This run uses the ASAP7 PDK with modified .lib files. The gates' delay, capacitance and power values were changed, so the results differ from those of the original ASAP7. The other PDK files (.lef, .gds, wire RC) are unchanged.

$ cat src/rtl/rsa_pkg.sv
// Shared definitions for the RSA datapath stages: word width, word type and
// the state encoding used by the sequential reduction stage.
package rsa_pkg;

  localparam int RSA_WIDTH = 256;

  typedef logic [RSA_WIDTH-1:0] word_t;

  typedef enum logic [1:0] {
    ST_IDLE = 2'd0,
    ST_RUN  = 2'd1,
    ST_DONE = 2'd2
  } state_t;

endpackage

$ cat src/rtl/mod_reduce_process_if.sv
// Operand/result bundle of the modular-reduction stage. The master side is the
// upstream (power) stage or a testbench; the slave side is the reduction stage.
interface mod_reduce_process_if #(
  parameter int WIDTH = rsa_pkg::RSA_WIDTH
);

  // in_rdy qualifies data/modulus and is only looked at while the stage is
  // idle; out_rdy is a single-cycle pulse during which out (and div_err) are
  // valid. There is no back-pressure: the consumer must take the result then.
  logic             in_rdy;
  logic [WIDTH-1:0] data;
  logic [WIDTH-1:0] modulus;
  logic [WIDTH-1:0] out;
  logic             out_rdy;
  logic             busy;
  logic             div_err;

  modport master (
    output in_rdy, data, modulus,
    input  out, out_rdy, busy, div_err
  );

  modport slave (
    input  in_rdy, data, modulus,
    output out, out_rdy, busy, div_err
  );

endinterface

$ cat src/rtl/mod_sub_step.sv
// One restoring-division step: shift the next dividend bit into the partial
// remainder and subtract the divisor when it fits. Purely combinational.
module mod_sub_step #(
  parameter int WIDTH = 256
) (
  input  logic [WIDTH-1:0] rem,
  input  logic             bit_in,
  input  logic [WIDTH-1:0] n,
  output logic [WIDTH-1:0] rem_next
);

  logic [WIDTH:0] t;
  logic [WIDTH:0] n_ext;

  assign t     = {rem, bit_in};
  assign n_ext = {1'b0, n};

  // Compare/subtract at WIDTH+1 bits; either result is below n, so it fits WIDTH.
  assign rem_next = (t >= n_ext) ? WIDTH'(t - n_ext) : WIDTH'(t);

endmodule

$ cat src/rtl/mod_reduce_process.sv
// Sequential modular reduction (data mod modulus) by restoring shift-subtract,
// one dividend bit per clock, fixed latency of WIDTH cycles after capture.
module mod_reduce_process
  import rsa_pkg::*;
#(
  parameter int WIDTH = RSA_WIDTH
) (
  input  logic                 clk,
  input  logic                 reset,
  mod_reduce_process_if.slave  bus,
  output state_t               dbg_state
);

  localparam int              CNT_W    = $clog2(WIDTH + 1);
  localparam logic [CNT_W-1:0] CNT_LAST = CNT_W'(WIDTH - 1);

  state_t             state_q, state_d;
  logic [WIDTH-1:0]   shreg_q;
  logic [WIDTH-1:0]   nreg_q;
  logic [WIDTH-1:0]   rem_q;
  logic [CNT_W-1:0]   cnt_q;
  logic [WIDTH-1:0]   out_q;
  logic               out_rdy_q;
  logic               div_err_q;
  logic [WIDTH-1:0]   rem_next;
  logic               accept;
  logic               zero_mod;
  logic               last_step;

  // The partial remainder always stays below n; the extra top bit of the
  // shifted value only exists inside the step.
  mod_sub_step #(.WIDTH(WIDTH)) u_step (
    .rem      (rem_q),
    .bit_in   (shreg_q[WIDTH-1]),
    .n        (nreg_q),
    .rem_next (rem_next)
  );

  assign zero_mod = (bus.modulus == '0);

  always_comb begin
    state_d   = state_q;
    accept    = 1'b0;
    last_step = 1'b0;
    case (state_q)
      ST_IDLE: begin
        if (bus.in_rdy) begin
          accept  = 1'b1;
          state_d = zero_mod ? ST_DONE : ST_RUN;
        end
      end
      ST_RUN: begin
        if (cnt_q == CNT_LAST) begin
          last_step = 1'b1;
          state_d   = ST_DONE;
        end
      end
      ST_DONE: state_d = ST_IDLE;
      default: state_d = ST_IDLE;
    endcase
  end

  always_ff @(posedge clk or negedge reset) begin
    if (!reset) begin
      state_q <= ST_IDLE;
    end else begin
      state_q <= state_d;
    end
  end

  always_ff @(posedge clk or negedge reset) begin
    if (!reset) begin
      shreg_q   <= '0;
      nreg_q    <= '0;
      rem_q     <= '0;
      cnt_q     <= '0;
      out_q     <= '0;
      out_rdy_q <= 1'b0;
      div_err_q <= 1'b0;
    end else begin
      out_rdy_q <= 1'b0;
      if (accept) begin
        shreg_q   <= bus.data;
        nreg_q    <= bus.modulus;
        rem_q     <= '0;
        cnt_q     <= '0;
        div_err_q <= zero_mod;
        if (zero_mod) begin
          out_q     <= bus.data;
          out_rdy_q <= 1'b1;
        end
      end else if (state_q == ST_RUN) begin
        rem_q   <= rem_next;
        shreg_q <= {shreg_q[WIDTH-2:0], 1'b0};
        cnt_q   <= cnt_q + CNT_W'(1);
        if (last_step) begin
          out_q     <= rem_next;
          out_rdy_q <= 1'b1;
        end
      end
    end
  end

  assign bus.out     = out_q;
  assign bus.out_rdy = out_rdy_q;
  assign bus.div_err = div_err_q;
  assign bus.busy    = (state_q != ST_IDLE);
  assign dbg_state   = state_q;

endmodule

$ cat src/flat_wrapper.sv
// flat-port wrapper written by rule: the top's interface ports become plain ports
module mod_reduce_process_flat import rsa_pkg::*;
#(
  parameter int WIDTH = RSA_WIDTH
)
  (clk, reset, dbg_state, bus_in_rdy, bus_data, bus_modulus, bus_out, bus_out_rdy, bus_busy, bus_div_err);
  mod_reduce_process_if #(.WIDTH(WIDTH)) bus_i ();
  input  logic clk;
  input  logic reset;
  output state_t dbg_state;
  input wire logic [$bits(bus_i.in_rdy)-1:0] bus_in_rdy;
  input wire logic [$bits(bus_i.data)-1:0] bus_data;
  input wire logic [$bits(bus_i.modulus)-1:0] bus_modulus;
  output wire logic [$bits(bus_i.out)-1:0] bus_out;
  output wire logic [$bits(bus_i.out_rdy)-1:0] bus_out_rdy;
  output wire logic [$bits(bus_i.busy)-1:0] bus_busy;
  output wire logic [$bits(bus_i.div_err)-1:0] bus_div_err;
  assign bus_i.in_rdy = bus_in_rdy;
  assign bus_i.data = bus_data;
  assign bus_i.modulus = bus_modulus;
  assign bus_out = bus_i.out;
  assign bus_out_rdy = bus_i.out_rdy;
  assign bus_busy = bus_i.busy;
  assign bus_div_err = bus_i.div_err;
  mod_reduce_process #(.WIDTH(WIDTH)) u_core (.clk(clk), .reset(reset), .bus(bus_i), .dbg_state(dbg_state));
endmodule
$ cat config.mk
export PLATFORM = asap7
export DESIGN_NAME = mod_reduce_process_flat
export DESIGN_NICKNAME = d
export VERILOG_FILES = /design/src/rtl/rsa_pkg.sv /design/src/rtl/mod_reduce_process_if.sv /design/src/rtl/mod_sub_step.sv /design/src/rtl/mod_reduce_process.sv /design/src/flat_wrapper.sv
export SDC_FILE = /design/constraint.sdc
export NUM_CORES = 2
export LEC_CHECK = 0
export ABC_AREA = 1
export BC_NLDM_LIB_FILES = /design/modified/asap7sc7p5t_AO_RVT_FF_nldm_211120.lib /design/modified/asap7sc7p5t_INVBUF_RVT_FF_nldm_220122.lib /design/modified/asap7sc7p5t_OA_RVT_FF_nldm_211120.lib /design/modified/asap7sc7p5t_SIMPLE_RVT_FF_nldm_211120.lib /design/modified/asap7sc7p5t_SEQ_RVT_FF_nldm_220123.lib
export BUFFER_PORTS_ARGS = -buffer_cell BUFx2_ASAP7_75t_R
export CELL_PAD_IN_SITES_DETAIL_PLACEMENT = 1
export CELL_PAD_IN_SITES_GLOBAL_PLACEMENT = 1
export CORE_MARGIN = 1.5
export CORE_UTILIZATION = 44
export CORNER = BC
export CTS_BUF_LIST = BUFx2_ASAP7_75t_R
export CTS_CLUSTER_DIAMETER = 50
export DETAILED_ROUTE_END_ITERATION = 7
export PLACE_DENSITY = 0.81
export SYNTH_ARGS = -nofsm -noshare
export SYNTH_HDL_FRONTEND = slang
export SYNTH_HIERARCHICAL = 1
export SYNTH_MINIMUM_KEEP_SIZE = 0
export SYNTH_SLANG_ARGS = --single-unit
$ cat constraint.sdc
# times in ps, capacitances in fF
create_clock -name clk -period 220 [get_ports clk]
set_clock_uncertainty 20 [all_clocks]
set_input_delay 44 -clock clk [delete_from_list [all_inputs] [get_ports clk]]
set_output_delay 44 -clock clk [all_outputs]
set_load 10 [all_outputs]
$ cat asap7_excerpts/config.mk
# From asap7/config.mk (excerpt)
# A value set with ?= is a default, which the design's own settings replace.
export DONT_USE_CELLS          = *x1p*_ASAP7* *xp*_ASAP7*
export DONT_USE_CELLS          += SDF* ICG*
export PLACE_DENSITY ?= 0.60
export MIN_ROUTING_LAYER       ?= M2
export MIN_CLK_ROUTING_LAYER   ?= M4
export MAX_ROUTING_LAYER       ?= M7
$ cat asap7_excerpts/tech.lef
# From asap7/lef/asap7_tech_1x_201209.lef (excerpt)
LAYER M1
  TYPE ROUTING ;
  DIRECTION VERTICAL ;
  PITCH 0.036 ;
  WIDTH 0.018 ;
END M1
LAYER M2
  TYPE ROUTING ;
  DIRECTION HORIZONTAL ;
  WIDTH 0.018 ;
  PITCH 0.045 0.036 ;
END M2
LAYER M3
  TYPE ROUTING ;
  DIRECTION VERTICAL ;
  PITCH 0.036 ;
  WIDTH 0.018 ;
END M3
LAYER M4
  TYPE ROUTING ;
  DIRECTION HORIZONTAL ;
  PITCH 0.048 ;
  WIDTH 0.024 ;
END M4
LAYER M5
  TYPE ROUTING ;
  DIRECTION VERTICAL ;
  PITCH 0.048 ;
  WIDTH 0.024 ;
END M5
LAYER M6
  TYPE ROUTING ;
  DIRECTION HORIZONTAL ;
  PITCH 0.064 ;
  WIDTH 0.032 ;
END M6
LAYER M7
  TYPE ROUTING ;
  DIRECTION VERTICAL ;
  PITCH 0.064 ;
  WIDTH 0.032 ;
  TYPE ROUTING ;
  DIRECTION VERTICAL ;
END M7
# From asap7/lef/asap7sc7p5t_28_R_1x_220121a.lef (excerpt)
SITE asap7sc7p5t
  CLASS CORE ;
  SIZE 0.054 BY 0.270 ;
END asap7sc7p5t
$ cat asap7_excerpts/setRC.tcl
# From asap7/setRC.tcl (excerpt)
# Resistance in kohm and capacitance in fF, per um of wire. Final timing uses extracted values instead.
set_layer_rc -layer M2 -resistance 4.62311E-02 -capacitance 1.84542E-01
set_layer_rc -layer M3 -resistance 3.63251E-02 -capacitance 1.53955E-01
set_layer_rc -layer M4 -resistance 2.03083E-02 -capacitance 1.89434E-01
set_layer_rc -layer M5 -resistance 1.93005E-02 -capacitance 1.71593E-01
set_layer_rc -layer M6 -resistance 1.18619E-02 -capacitance 1.76146E-01
set_layer_rc -layer M7 -resistance 1.25311E-02 -capacitance 1.47030E-01
set_wire_rc -signal -resistance 3.23151E-02 -capacitance 1.73323E-01
set_wire_rc -clock -resistance 5.13971E-02 -capacitance 1.44549E-01
$ cat asap7_excerpts/modified/cells.lib
/* Modified .lib (not the original ASAP7 values) */
/* An excerpt, not the whole library; the values are the modified ones that the flow read. Cells:
   for some kinds of gate, the type with the most total area after synthesis. Some cells of the
   worst setup path after layout are included. Delay tables are given for some arcs of that path,
   cut to the rows and columns near its slews and loads. Further tables are examples, with their
   first few index points only. All files have the units and conditions of the first. Other cells,
   attributes and tables are omitted. */
/* /design/modified/asap7sc7p5t_AO_RVT_FF_nldm_211120.lib (modified) */
library (asap7sc7p5t_AO_RVT_FF_nldm_211120) {
  delay_model : table_lookup;
  capacitive_load_unit (1,ff);
  leakage_power_unit : "1pW";
  time_unit : "1ps";
  voltage_unit : "1V";
  nom_voltage : 0.77;
  lu_table_template (delay_template_7x7_x1) {
    variable_1 : input_net_transition;
    variable_2 : total_output_net_capacitance;
  }
  cell (AOI21x1_ASAP7_75t_R) {
    area : 0.11664;
    leakage_power () {
      value : 121.189;
    }
    pin (Y) {
      direction : output;
      function : "(!A1 * !B) + (!A2 * !B)";
      timing () {
        related_pin : "A1";
        timing_sense : negative_unate;
        timing_type : combinational;
        cell_rise (delay_template_7x7_x1) {
          index_1 ("5, 10, 20");
          index_2 ("2.88, 5.76");
          values ( \
            "6.51071, 10.2794", \
            "7.08671, 10.8772", \
            "8.22569, 12.0587" \
          );
        }
      }
    }
    pin (A1) {
      direction : input;
      capacitance : 1.42576;
    }
    pin (A2) {
      direction : input;
      capacitance : 1.25324;
    }
    pin (B) {
      direction : input;
      capacitance : 1.42786;
    }
  }
}
/* /design/modified/asap7sc7p5t_INVBUF_RVT_FF_nldm_220122.lib (modified) */
library (asap7sc7p5t_INVBUF_RVT_FF_nldm_211120) {
  lu_table_template (delay_template_7x7_x1) {
    variable_1 : input_net_transition;
    variable_2 : total_output_net_capacitance;
  }
  power_lut_template (power_template_7x7_x1) {
    variable_1 : input_transition_time;
    variable_2 : total_output_net_capacitance;
  }
  cell (BUFx2_ASAP7_75t_R) {
    area : 0.0729;
    leakage_power () {
      value : 122.64;
    }
    pin (Y) {
      direction : output;
      function : "A";
    }
    pin (A) {
      direction : input;
      capacitance : 0.732843;
    }
  }
  cell (BUFx3_ASAP7_75t_R) {
    area : 0.08748;
    pin (Y) {
      direction : output;
      function : "A";
      timing () {
        related_pin : "A";
        timing_sense : positive_unate;
        timing_type : combinational;
        cell_fall (delay_template_7x7_x1) {
          index_1 ("5, 10");
          index_2 ("2.88, 5.76");
          values ( \
            "8.27142, 9.90126", \
            "9.24048, 10.8662" \
          );
        }
      }
    }
    pin (A) {
      direction : input;
      capacitance : 0.880762;
    }
  }
  cell (INVx1_ASAP7_75t_R) {
    area : 0.04374;
    leakage_power () {
      value : 38.8133;
    }
    pin (Y) {
      direction : output;
      function : "!A";
      timing () {
        related_pin : "A";
        timing_sense : negative_unate;
        timing_type : combinational;
        cell_rise (delay_template_7x7_x1) {
          index_1 ("10, 20");
          index_2 ("1.44, 2.88, 5.76");
          values ( \
            "4.64938, 6.67175, 10.6995", \
            "6.12394, 8.51938, 12.5493" \
          );
        }
      }
      internal_power () {
        related_pin : "A";
        rise_power (power_template_7x7_x1) {
          index_1 ("5, 10, 20");
          index_2 ("0.72, 1.44, 2.88");
          values ( \
            "0.165481, 0.17043, 0.174491", \
            "0.15933, 0.162308, 0.165323", \
            "0.161478, 0.162642, 0.163613" \
          );
        }
      }
    }
    pin (A) {
      direction : input;
      capacitance : 0.690553;
    }
  }
}
/* /design/modified/asap7sc7p5t_OA_RVT_FF_nldm_211120.lib (modified) */
library (asap7sc7p5t_OA_RVT_FF_nldm_211120) {
  lu_table_template (delay_template_7x7_x1) {
    variable_1 : input_net_transition;
    variable_2 : total_output_net_capacitance;
  }
  cell (OA21x2_ASAP7_75t_R) {
    area : 0.10206;
    leakage_power () {
      value : 134.968;
    }
    pin (Y) {
      direction : output;
      function : "(A1 * B) + (A2 * B)";
      timing () {
        related_pin : "A1";
        timing_sense : positive_unate;
        timing_type : combinational;
        cell_rise (delay_template_7x7_x1) {
          index_1 ("5, 10");
          index_2 ("1.44, 2.88, 5.76");
          values ( \
            "13.4131, 15.5833, 19.3007", \
            "14.6664, 16.8371, 20.5516" \
          );
        }
      }
    }
    pin (A1) {
      direction : input;
      capacitance : 0.636908;
    }
    pin (A2) {
      direction : input;
      capacitance : 0.667945;
    }
    pin (B) {
      direction : input;
      capacitance : 0.655411;
    }
  }
}
/* /design/modified/asap7sc7p5t_SIMPLE_RVT_FF_nldm_211120.lib (modified) */
library (asap7sc7p5t_SIMPLE_RVT_FF_nldm_250407) {
  lu_table_template (delay_template_7x7) {
    variable_1 : input_net_transition;
    variable_2 : total_output_net_capacitance;
  }
  power_lut_template (power_template_7x7) {
    variable_1 : input_transition_time;
    variable_2 : total_output_net_capacitance;
  }
  cell (AND3x1_ASAP7_75t_R) {
    area : 0.08748;
    cell_leakage_power : 86.4063;
    leakage_power () {
      value : 86.4063;
    }
    pin (Y) {
      direction : output;
      function : "(A * B * C)";
      timing () {
        related_pin : "A";
        timing_sense : positive_unate;
        timing_type : combinational;
        cell_rise (delay_template_7x7) {
          index_1 ("5, 10");
          index_2 ("0.72, 1.44, 2.88");
          values ( \
            "11.5448, 13.4211, 16.625", \
            "12.4651, 14.331, 17.53" \
          );
        }
      }
    }
    pin (A) {
      direction : input;
      capacitance : 0.77092;
    }
    pin (B) {
      direction : input;
      capacitance : 0.722687;
    }
    pin (C) {
      direction : input;
      capacitance : 0.761592;
    }
  }
  cell (FAx1_ASAP7_75t_R) {
    area : 0.20412;
    cell_leakage_power : 111.981;
    leakage_power () {
      value : 111.981;
    }
    pin (CON) {
      direction : output;
      function : "(!A * !B) + (!A * !CI) + (!B * !CI)";
      timing () {
        related_pin : "A";
        timing_sense : negative_unate;
        timing_type : combinational;
        cell_rise (delay_template_7x7) {
          index_1 ("5, 10");
          index_2 ("0.72, 1.44, 2.88");
          values ( \
            "12.2201, 15.5086, 22.0133", \
            "13.3983, 16.6979, 23.222" \
          );
        }
      }
    }
    pin (SN) {
      direction : output;
      function : "(A * B * !CI) + (A * !B * CI) + (!A * B * CI) + (!A * !B * !CI)";
    }
    pin (A) {
      direction : input;
      capacitance : 2.24761;
    }
    pin (B) {
      direction : input;
      capacitance : 2.46618;
    }
    pin (CI) {
      direction : input;
      capacitance : 1.81642;
    }
  }
  cell (NAND2x1_ASAP7_75t_R) {
    area : 0.08748;
    cell_leakage_power : 95.6599;
    leakage_power () {
      value : 95.6599;
    }
    pin (Y) {
      direction : output;
      function : "(!A) + (!B)";
      timing () {
        related_pin : "A";
        timing_sense : negative_unate;
        timing_type : combinational;
        cell_rise (delay_template_7x7) {
          index_1 ("10, 20");
          index_2 ("1.44, 2.88, 5.76");
          values ( \
            "6.27451, 8.42974, 12.6504", \
            "8.08, 10.3202, 14.5485" \
          );
        }
      }
    }
    pin (A) {
      direction : input;
      capacitance : 1.20846;
    }
    pin (B) {
      direction : input;
      capacitance : 1.21022;
    }
  }
  cell (NOR2x1_ASAP7_75t_R) {
    area : 0.08748;
    cell_leakage_power : 38.5332;
    leakage_power () {
      value : 38.5332;
    }
    pin (Y) {
      direction : output;
      function : "(!A * !B)";
      timing () {
        related_pin : "A";
        timing_sense : negative_unate;
        timing_type : combinational;
        cell_fall (delay_template_7x7) {
          index_1 ("5, 10, 20");
          index_2 ("1.44, 2.88, 5.76");
          values ( \
            "4.813, 6.70692, 10.4214", \
            "5.65213, 7.55733, 11.2874", \
            "7.17904, 9.28615, 13.0391" \
          );
        }
      }
      internal_power () {
        related_pin : "B";
        rise_power (power_template_7x7) {
          index_1 ("5, 10, 20");
          index_2 ("0.72, 1.44");
          values ( \
            "0.437083, 0.447184", \
            "0.425852, 0.434229", \
            "0.423868, 0.428118" \
          );
        }
      }
    }
    pin (A) {
      direction : input;
      capacitance : 0.980496;
    }
    pin (B) {
      direction : input;
      capacitance : 0.993771;
    }
  }
  cell (OR2x2_ASAP7_75t_R) {
    area : 0.08748;
    cell_leakage_power : 84.3712;
    leakage_power () {
      value : 84.3712;
    }
    pin (Y) {
      direction : output;
      function : "(A) + (B)";
      timing () {
        related_pin : "A";
        timing_sense : positive_unate;
        timing_type : combinational;
        cell_fall (delay_template_7x7) {
          index_1 ("10, 20");
          index_2 ("2.88, 5.76");
          values ( \
            "10.5358, 12.6682", \
            "11.6985, 13.8285" \
          );
        }
      }
    }
    pin (A) {
      direction : input;
      capacitance : 0.637272;
    }
    pin (B) {
      direction : input;
      capacitance : 0.634967;
    }
  }
  cell (TIEHIx1_ASAP7_75t_R) {
    area : 0.04374;
    cell_leakage_power : 0.951331;
    leakage_power () {
      value : 0.951331;
    }
    pin (H) {
      direction : output;
      function : "1";
    }
  }
  cell (XOR2x2_ASAP7_75t_R) {
    area : 0.16038;
    cell_leakage_power : 231.848;
    leakage_power () {
      value : 231.848;
    }
    pin (Y) {
      direction : output;
      function : "(A * !B) + (!A * B)";
      timing () {
        related_pin : "A";
        timing_sense : non_unate;
        timing_type : combinational;
        cell_rise (delay_template_7x7) {
          index_1 ("5, 10, 20");
          index_2 ("1.44, 2.88");
          values ( \
            "19.2461, 21.4001", \
            "20.4687, 22.6261", \
            "22.5949, 24.7541" \
          );
        }
      }
    }
    pin (A) {
      direction : input;
      capacitance : 1.25474;
    }
    pin (B) {
      direction : input;
      capacitance : 1.36299;
    }
  }
}
/* /design/modified/asap7sc7p5t_SEQ_RVT_FF_nldm_220123.lib (modified) */
library (asap7sc7p5t_SEQ_RVT_FF_nldm_220123) {
  lu_table_template (delay_template_7x7) {
    variable_1 : input_net_transition;
    variable_2 : total_output_net_capacitance;
  }
  power_lut_template (passive_power_template_7x1) {
    variable_1 : input_transition_time;
  }
  cell (DFFASRHQNx1_ASAP7_75t_R) {
    area : 0.37908;
    leakage_power () {
      value : 228.805;
    }
    pin (QN) {
      direction : output;
      function : "IQN";
      timing () {
        related_pin : "CLK";
        timing_sense : non_unate;
        timing_type : rising_edge;
        cell_fall (delay_template_7x7) {
          index_1 ("10, 20");
          index_2 ("2.88, 5.76, 11.52");
          values ( \
            "28.4938, 34.1757, 43.3415", \
            "30.1485, 35.8307, 44.9949" \
          );
        }
      }
    }
    pin (CLK) {
      direction : input;
      capacitance : 0.583656;
      internal_power () {
        when : "(!D * !RESETN * !SETN * !QN)";
        rise_power (passive_power_template_7x1) {
          index_1 ("5, 10, 20");
          values ( \
            "0.337845, 0.332957, 0.328222" \
          );
        }
      }
    }
    pin (D) {
      direction : input;
      capacitance : 0.723178;
    }
    pin (RESETN) {
      direction : input;
      capacitance : 0.931374;
    }
    pin (SETN) {
      direction : input;
      capacitance : 1.35077;
    }
    ff (IQN,IQNN) {
      clear : "!SETN";
      clocked_on : "CLK";
      next_state : "!D";
      preset : "!RESETN";
    }
  }
}
Results with the modified .lib:
# Word level (Yosys, flattened, before mapping)

Cells that the tools add are included.

Magnitude comparators: 1
Muxes and demuxes: 23
Reductions and logical operators: 7
Equality and inequality tests: 5
$add $sub $neg: 2

Operator list:

| kind                                                | count |
|---|---|
| two-way mux 256 bit                                 | 9 |
| greater-or-equal comparator 257 x 256 -> 1 bit      | 1 |
| logical NOT 256 bit                                 | 1 |
| subtractor 256 bit                                  | 1 |
| two-way mux 9 bit                                   | 2 |
| adder 9 x 1 -> 9 bit, second input constant         | 1 |
| equality test 9 x 8 -> 1 bit, second input constant | 1 |
| two-way mux 1 bit                                   | 8 |
| two-way mux 2 bit                                   | 3 |
| nonzero test 2 bit                                  | 3 |
| != test 2 bit, second input constant                | 2 |
| case mux 2 bit (2 select lines)                     | 1 |
| AND reduction 3 bit                                 | 1 |
| equality test 2 x 1 -> 1 bit, second input constant | 1 |
| logical NOT 2 bit                                   | 1 |
| != test 2 x 1 -> 1 bit, second input constant       | 1 |
| AND reduction 2 bit                                 | 1 |

Input port bits: 515
Logic and storage cells: 46
Bits in registers: 1037

# Depth between registers and ports, before layout

Depth in word-level cells: 6
Mapped depth: 27

# Modules after synthesis

The synthesis kept the hierarchy.

By module, submodules not included:

| module             | instances | area each (um^2) | cells each | sequential area each (um^2) |
|---|---|---|---|---|
| mod_reduce_process | 1         | 803.081          | 5871       | 393.106 |
| mod_sub_step       | 1         | 701.940          | 8568       | 0.000 |

# Least setup slack after synthesis

Ideal clock, no wire load.

Path type: register to register
From: register u_core.rem_q[34]
To: register u_core.out_q[129] (netlist: u_core/bus.out[129])
Arrival time: 190.2 ps
Cell stages (with the launch flop): 24
Path slack: 1.2 ps
Required time: 191.4 ps
Cell sequence: DFFASRHQNx1 -> INVx1 -> XOR2x1 -> NOR2x1 -> NAND2x1 -> INVx1 -> NAND2x1 -> NOR2x2 -> AND2x2 -> NAND2x1 -> NOR2x1 -> NOR2x1 -> NOR2x1 -> INVx2 -> AOI21x1 -> NOR2x2 -> BUFx6f -> BUFx12f -> BUFx12f -> NOR2x2 -> NOR2x2 -> AO21x1 -> AOI21x1 -> NOR2x1

Cells in the longest elaborated chain, start to end: 5
Elaborated cells on any way between the ends: 6

Ends and longest elaborated chain:

| element                                                                                     | RTL line                 | source |
|---|---|---|
| start, declared                                                                             | mod_reduce_process.sv:20 | `logic [WIDTH-1:0] rem_q;` |
| start signal, assigned                                                                      | mod_reduce_process.sv:93 | `rem_q <= rem_next;` |
| subtractor 256 bit / greater-or-equal comparator 257 x 256 -> 1 bit (equally long branches) | mod_sub_step.sv:19       | `assign rem_next = (t >= n_ext) ? WIDTH'(t - n_ext) : WIDTH'(t);` |
| two-way mux 256 bit (*)                                                                     | mod_sub_step.sv:19       |  |
| net u_core.rem_next[129]                                                                    | mod_reduce_process.sv:25 | `logic [WIDTH-1:0] rem_next;` |
| two-way mux 256 bit (*)                                                                     | mod_reduce_process.sv:96 | `if (last_step) begin` |
| two-way mux 256 bit (*)                                                                     | mod_reduce_process.sv:92 | `end else if (state_q == ST_RUN) begin` |
| two-way mux 256 bit (*)                                                                     | mod_reduce_process.sv:82 | `if (accept) begin` |
| end signal, assigned                                                                        | mod_reduce_process.sv:89 | `out_q <= bus.data;` |
| end signal, assigned                                                                        | mod_reduce_process.sv:97 | `out_q <= rem_next;` |
| end, declared                                                                               | mod_reduce_process.sv:22 | `logic [WIDTH-1:0] out_q;` |

The timed path passes the listed nets; every way through them passes the cells marked *. The select of a mux whose other input is x is not followed.
A chain may end at the register's enable or synchronous reset.

# Final worst setup path

From: register u_core.nreg_q[93]
To: register u_core.rem_q[57]

Cells in the longest elaborated chain, start to end: 4

Ends and longest elaborated chain:

| element                                        | RTL line                 | source |
|---|---|---|
| start, declared                                | mod_reduce_process.sv:19 | `logic [WIDTH-1:0] nreg_q;` |
| start signal, assigned                         | mod_reduce_process.sv:84 | `nreg_q <= bus.modulus;` |
| greater-or-equal comparator 257 x 256 -> 1 bit | mod_sub_step.sv:19       |  |
| two-way mux 256 bit                            | mod_sub_step.sv:19       |  |
| net u_core.rem_next[57]                        | mod_reduce_process.sv:25 |  |
| two-way mux 256 bit                            | mod_reduce_process.sv:92 |  |
| two-way mux 256 bit                            | mod_reduce_process.sv:82 |  |

The timed path passes the listed nets, and every way through them passes these cells. The select of a mux whose other input is x is not followed.

# Cells and area after synthesis, for the excerpt's cell types

Cells by type:

| cell type                     | count | area of all instances (um^2) |
|---|---|---|
| DFFASRHQNx1                   | 1037  | 393.106 |
| NOR2x1                        | 3975  | 347.733 |
| INVx1                         | 3888  | 170.061 |
| AOI21x1                       | 1268  | 147.900 |
| NAND2x1                       | 939   | 82.144 |
| OA21x2                        | 257   | 26.229 |
| BUFx2                         | 352   | 25.661 |
| AND3x1                        | 265   | 23.182 |
| XOR2x2                        | 94    | 15.076 |
| OR2x2                         | 69    | 6.036 |
| BUFx3                         | 57    | 4.986 |
| FAx1                          | 1     | 0.204 |
| TIEHIx1                       | 1     | 0.044 |
| types not in the excerpt (24) | 2236  | 262.659 |
| all cells                     | 14439 | 1505.020 |

# Worst setup path after layout, arc by arc

With extracted wires. A load is pins plus wire; the timer also models wire resistance, so a delay can differ from the table's value at that load.

Path type: register to register
Launch clock arrival: 82.8 ps

Arc by arc:

| cell type   | pins    | edge in and out | wire delay to the input (ps) | slew at the input (ps) | load capacitance (fF) | cell delay (ps) | output arrival (ps) |
|---|---|---|---|---|---|---|---|
| DFFASRHQNx1 | CLK->QN | rise->fall      | 0.0                          | 17.7                   | 3.37                  | 30.6            | 113.4 |
| INVx1       | A->Y    | fall->rise      | 0.3                          | 17.8                   | 4.92                  | 10.3            | 124.0 |
| INVx1       | A->Y    | rise->fall      | 1.6                          | 18.9                   | 2.33                  | 6.3             | 131.9 |
| NAND2x1     | B->Y    | fall->rise      | 0.6                          | 9.0                    | 3.46                  | 8.0             | 140.6 |
| NAND2x1     | A->Y    | rise->fall      | 0.7                          | 15.5                   | 4.54                  | 8.4             | 149.6 |
| NOR2x1      | A->Y    | fall->rise      | 0.4                          | 13.8                   | 3.50                  | 8.7             | 158.7 |
| NAND2x1     | B->Y    | rise->fall      | 0.7                          | 14.2                   | 3.12                  | 6.9             | 166.2 |
| OR2x2       | A->Y    | fall->fall      | 0.5                          | 10.3                   | 3.78                  | 10.9            | 177.6 |
| NOR2x1      | A->Y    | fall->rise      | 0.9                          | 8.2                    | 1.82                  | 5.8             | 184.2 |
| INVx2       | A->Y    | rise->fall      | 0.2                          | 7.9                    | 4.27                  | 4.2             | 188.7 |
| BUFx3       | A->Y    | fall->fall      | 0.6                          | 7.3                    | 2.94                  | 8.5             | 197.8 |
| NOR2x1      | B->Y    | fall->rise      | 0.6                          | 5.6                    | 1.70                  | 4.7             | 203.2 |
| NOR2x1      | A->Y    | rise->fall      | 0.3                          | 7.5                    | 3.29                  | 7.4             | 210.9 |
| NAND2x1     | A->Y    | fall->rise      | 0.6                          | 11.9                   | 3.07                  | 8.9             | 220.4 |
| AOI211x1    | A1->Y   | rise->fall      | 0.6                          | 13.5                   | 2.87                  | 10.9            | 231.9 |
| AOI21x1     | A1->Y   | fall->rise      | 0.3                          | 18.0                   | 3.22                  | 8.3             | 240.5 |
| BUFx5       | A->Y    | rise->rise      | 0.3                          | 12.4                   | 14.22                 | 13.8            | 254.6 |
| BUFx12f     | A->Y    | rise->rise      | 1.9                          | 15.4                   | 13.28                 | 8.7             | 265.2 |
| BUFx12f     | A->Y    | rise->rise      | 5.6                          | 18.8                   | 13.51                 | 9.2             | 280.0 |
| BUFx12f     | A->Y    | rise->rise      | 4.9                          | 16.8                   | 18.57                 | 9.0             | 293.9 |
| NOR3x2      | A->Y    | rise->fall      | 6.8                          | 22.9                   | 2.71                  | 6.9             | 307.5 |
| AOI21x1     | B->Y    | fall->rise      | 0.8                          | 9.6                    | 3.57                  | 7.9             | 316.2 |
| BUFx3       | A->Y    | rise->rise      | 0.8                          | 14.0                   | 1.32                  | 8.4             | 325.5 |
| AOI22x1     | B1->Y   | rise->fall      | 0.1                          | 3.7                    | 1.74                  | 4.6             | 330.1 |
| INVx1       | A->Y    | fall->rise      | 0.3                          | 13.2                   | 2.54                  | 6.5             | 336.9 |

Arrival time: 337.6 ps
Required time: 270.4 ps
Path slack: -67.2 ps

Results with the modified .lib:
==> metrics.yaml <==
status:
  status: "finished with violations"
  violations: "setup timing"
critical_path:
  reg2reg_from: "u_core/nreg_q[93]"
  crit_type: "reg2reg"
  worstSetupEndpointType: "flop"
  crit_start: "u_core/nreg_q[93]"
  r2r_setup_slack_ps: -67
  worstPathMaxFanout: 6
  reg2reg_depth: 24
  cp_slowest_stage_delay_ps: 31
  start_kind: "flop"
  critPathArrivalTime_ps: 338
  cp.required_ps: 270
  rr_endpoint: "u_core/rem_q[57]"
  critPathSlowestCell: "DFFASRHQNx1"
  crit_chain: "INVx1 -> INVx1 -> NAND2x1 -> NAND2x1 -> NOR2x1 -> NAND2x1 -> OR2x2 -> NOR2x1 -> INVx2 -> BUFx3 -> NOR2x1 -> NOR2x1 -> NAND2x1 -> AOI211x1 -> AOI21x1 -> BUFx5 -> BUFx12f -> BUFx12f -> BUFx12f -> NOR3x2 -> AOI21x1 -> BUFx3 -> AOI22x1 -> INVx1"
sta:
  hold_violations: 0
  rsz0062_at_grt: "true"
  slew_headroom_pct: 7.173
  fmax_mhz: 3482
  setup_slack_ps: -67.18
  fin_crit_ps: 287.2
  setup_viol: 630
  maxSlewViolCount: 0
  tightest_slew_ps: 297.0
  fin_setup_tns_ps: -29453
  fin_crit_sh_pct: 130.5
placement:
  hpwl_um: 47430
  gp_congestion: 0.7261
  io_buffers: 775
synth:
  synth_comb_area_leader: "simple AND/OR/NAND/NOR gates"
  synthSimpleGateAreaFrac_pct: 37.07
  ys_ff_latch: 1037
  synth-xor-area-share_pct: 1.551
  synthesis.area_um2: 1505
  synth_cells: 14440
  yosys.area_share.adder_pct: 0.02228
  yosysSeqAreaShare_pct: 26.12
  synth_compound_area_share_pct: 21.08
  postSynthAreaPerCell_um2: 0.1042
  ys_types: 37
  ys_warn_count: 34
  synth-main-ff-cell: "DFFASRHQNx1"
  ys_async_sr_fraction_pct: 100.0
clocking:
  cts_sinks: 1037
  clockBufferDepth: 4
  htree_levels: 4
  clock_latency_ps: 88
  cts_root_buf: "BUFx2"
  cts-buffers-inserted: 175
  cts_tree: "built"
  path_clk_slew_ps: 18
global_routing:
  grtUsagem2_pct: 45.45
  use_m4_pct: 10.64
  top_usage_layer: "M3"
  grt_pass1_vias: 170000
  grt.overflow.total: 0
  grt_max_degree: 67
  use_m3_pct: 59.39
  grt_pass1_wl_um: 121300
  grt.total_usage_pct: 27.40
power:
  clkPwrFrac_pct: 13.9
  power_density_nw_per_um2: 16060
  ir_worst_vdd_mv: 6.869
  seqPwrFrac_pct: 21.8
  pwr-share-comb_pct: 64.3
  switchingPower_mw: 19.13
  p_leak_nw: 1788
  swShare_pct: 54.58
  intPower_mw: 15.92
routing:
  drc_errors: 0
  vias: 195000
  via_per_inst: 8.277
  drt_iter0_drc: 4393
  wl_per_cell_um: 4.249
  routed_wl_um: 100100
  drtPass1Iterations: 8
  ant_nets: 0
layout:
  mostFrequentLayoutCell: "BUFx2"
  final_cell_mix: "4985 x BUFx2, 3939 x INVx1, 3887 x NOR2x1"
  fillers: 30330
  drive_above_1_share_pct: 37.73
  final_util_pct: 64.02
  area_growth_pct: 44.96
  diodes: 0
  fin_nets: 23290
min_path:
  worstHoldEndpoint: "u_core/cnt_q[7]"
  worstHoldPathCells: 1
  hp-class: "reg2reg"
  min_from: "u_core/cnt_q[7]"
die:
  pin_count: 776
  rows: 216
  fp.dieW_um: 61.49
  dieArea_um2: 3780
  start_util_pct: 44.17
  core_region_area_um2: 3408
  die-height_um: 61.49
run:
  cap_violations: 0
power by group through the flow:
stage | Clock [mW] | Combinational (mW) | Sequential (mW)
finish | 4.86 | 22.5 | 7.65
global route | 4.85 | 22.5 | 7.63
CTS | 4.15 | 19.8 | 7.35
detailed placement | 0 | 17.7 | 7.46
global placement | 0 | 17.4 | 7.42
floorplan | 0 | 11.8 | 7.39
how the worst max path moves through the flow:
stage,end,slack [ps],depth (start not counted)
after floorplan,u_core/bus.out[129],1,23
after global placement,u_core/bus.out[95],-24,23
after detailed placement,u_core/bus.out[95],-33,23
after CTS,u_core/rem_q[178],-33,29
after global routing,u_core/rem_q[204],-66,27
final,u_core/rem_q[57],-67,24
Yosys cell counts, types with 2 or more instances:
library cell     n  area (um2)
NOR2x2          50       7.290
AND3x1         265       23.18
XNOR2x2         45       7.217
BUFx2          352       25.66
NAND3x1          8       1.283
NOR3x1         504       80.83
BUFx6f          38       5.540
BUFx4f          43       5.016
OA21x2         257       26.23
XOR2x1           6       1.050
AO32x1           2      0.2333
BUFx12f          5       1.312
AOI22x1        260       37.91
AND2x2          77       6.736
OR4x1           14       1.429
BUFx3           57       4.986
NAND2x1        939       82.14
NOR2x1        3975       347.7
XOR2x2          94       15.08
AOI221x1         2      0.4082
OR2x2           69       6.036
AO21x1        1136       99.38
OR5x1            4      0.4666
AOI211x1        29       5.074
DFFASRHQNx1   1037       393.1
INVx2            6      0.3499
AOI21x1       1268       147.9
INVx1         3888       170.1
state kept, by name, indices dropped and copies added, names as in the netlist:
name	count
u_core/dbg_state	2
u_core/bus.out	256
u_core/cnt_q	9
u_core/shreg_q	256
u_core/nreg_q	256
u_core/bus.out_rdy	1
u_core/rem_q	256
u_core/bus.div_err	1
cell type report:
class	instances	area (um2)	share of cell area, %
Tie cell	1037	45.36	2.079
Clock buffer	175	12.76	0.5848
Clock inverter	134	7.523	0.3448
Tap cell	650	18.95	0.8688
Sequential cell	1037	393.1	18.02
Inverter	3896	171.0	7.839
Multi-Input combinational cell	9010	912.9	41.85
Timing Repair Buffer	7621	620.0	28.42
metal layers:
metal / vias to the layer above / wire (um)
M1: 58700 / -
M2: 101600 / 22360
M3: 26640 / 48420
M4: 7750 / 15480
M5: 319 / 13470
M6: 42 / 277
M7: - / 109
what timing repair did:
action                                  in CTS  in global routing
setup buffers                               91                 62
endpoints found under the setup margin     513                675
gates resized for setup                    236                103
cloned                                       7                  7
pin swaps                                  178                111
endpoints found under the hold margin     1736                119
hold buffers                              3894                142
logic make-up after synthesis:
family                     Yosys count
DFF                               1037
other                                1
xor gates and xnor gates           145
and+or+nand+nor                   5908
adders and majority gates            2
buffers and inverters             4391
AOI/OAI and AO/OA                 2955
worst max-delay path, delay by kind of cell (launching register included):
family                 cells  cell delay, ps
AO/OA/AOI/OAI              4              32
buffers and inverters     10              85
flip-flops                 1              31
AND/OR/NAND/NOR           10              76
stage by stage:
stage / instance area (um2) / setup slack [ps] / total power [mW] / hold WS [ps] / std cells
4_1_cts: 2161 / -32.81 / 31.26 / -11.58 / 23360
6_report: 2182 / -67.18 / 35.05 / 4.699 / 23560
2_1_floorplan: 1550 / 1.228 / 19.22 / 2.703 / 15480
5_1_grt: 2182 / -66.44 / 35.02 / -0.7323 / 23560
3_3_place_gp: 1829 / -24.31 / 24.86 / 3.687 / 19060
3_5_place_dp: 1829 / -33.49 / 25.19 / 3.822 / 19060
No activity file was read; power rests on OpenSTA's default activity.
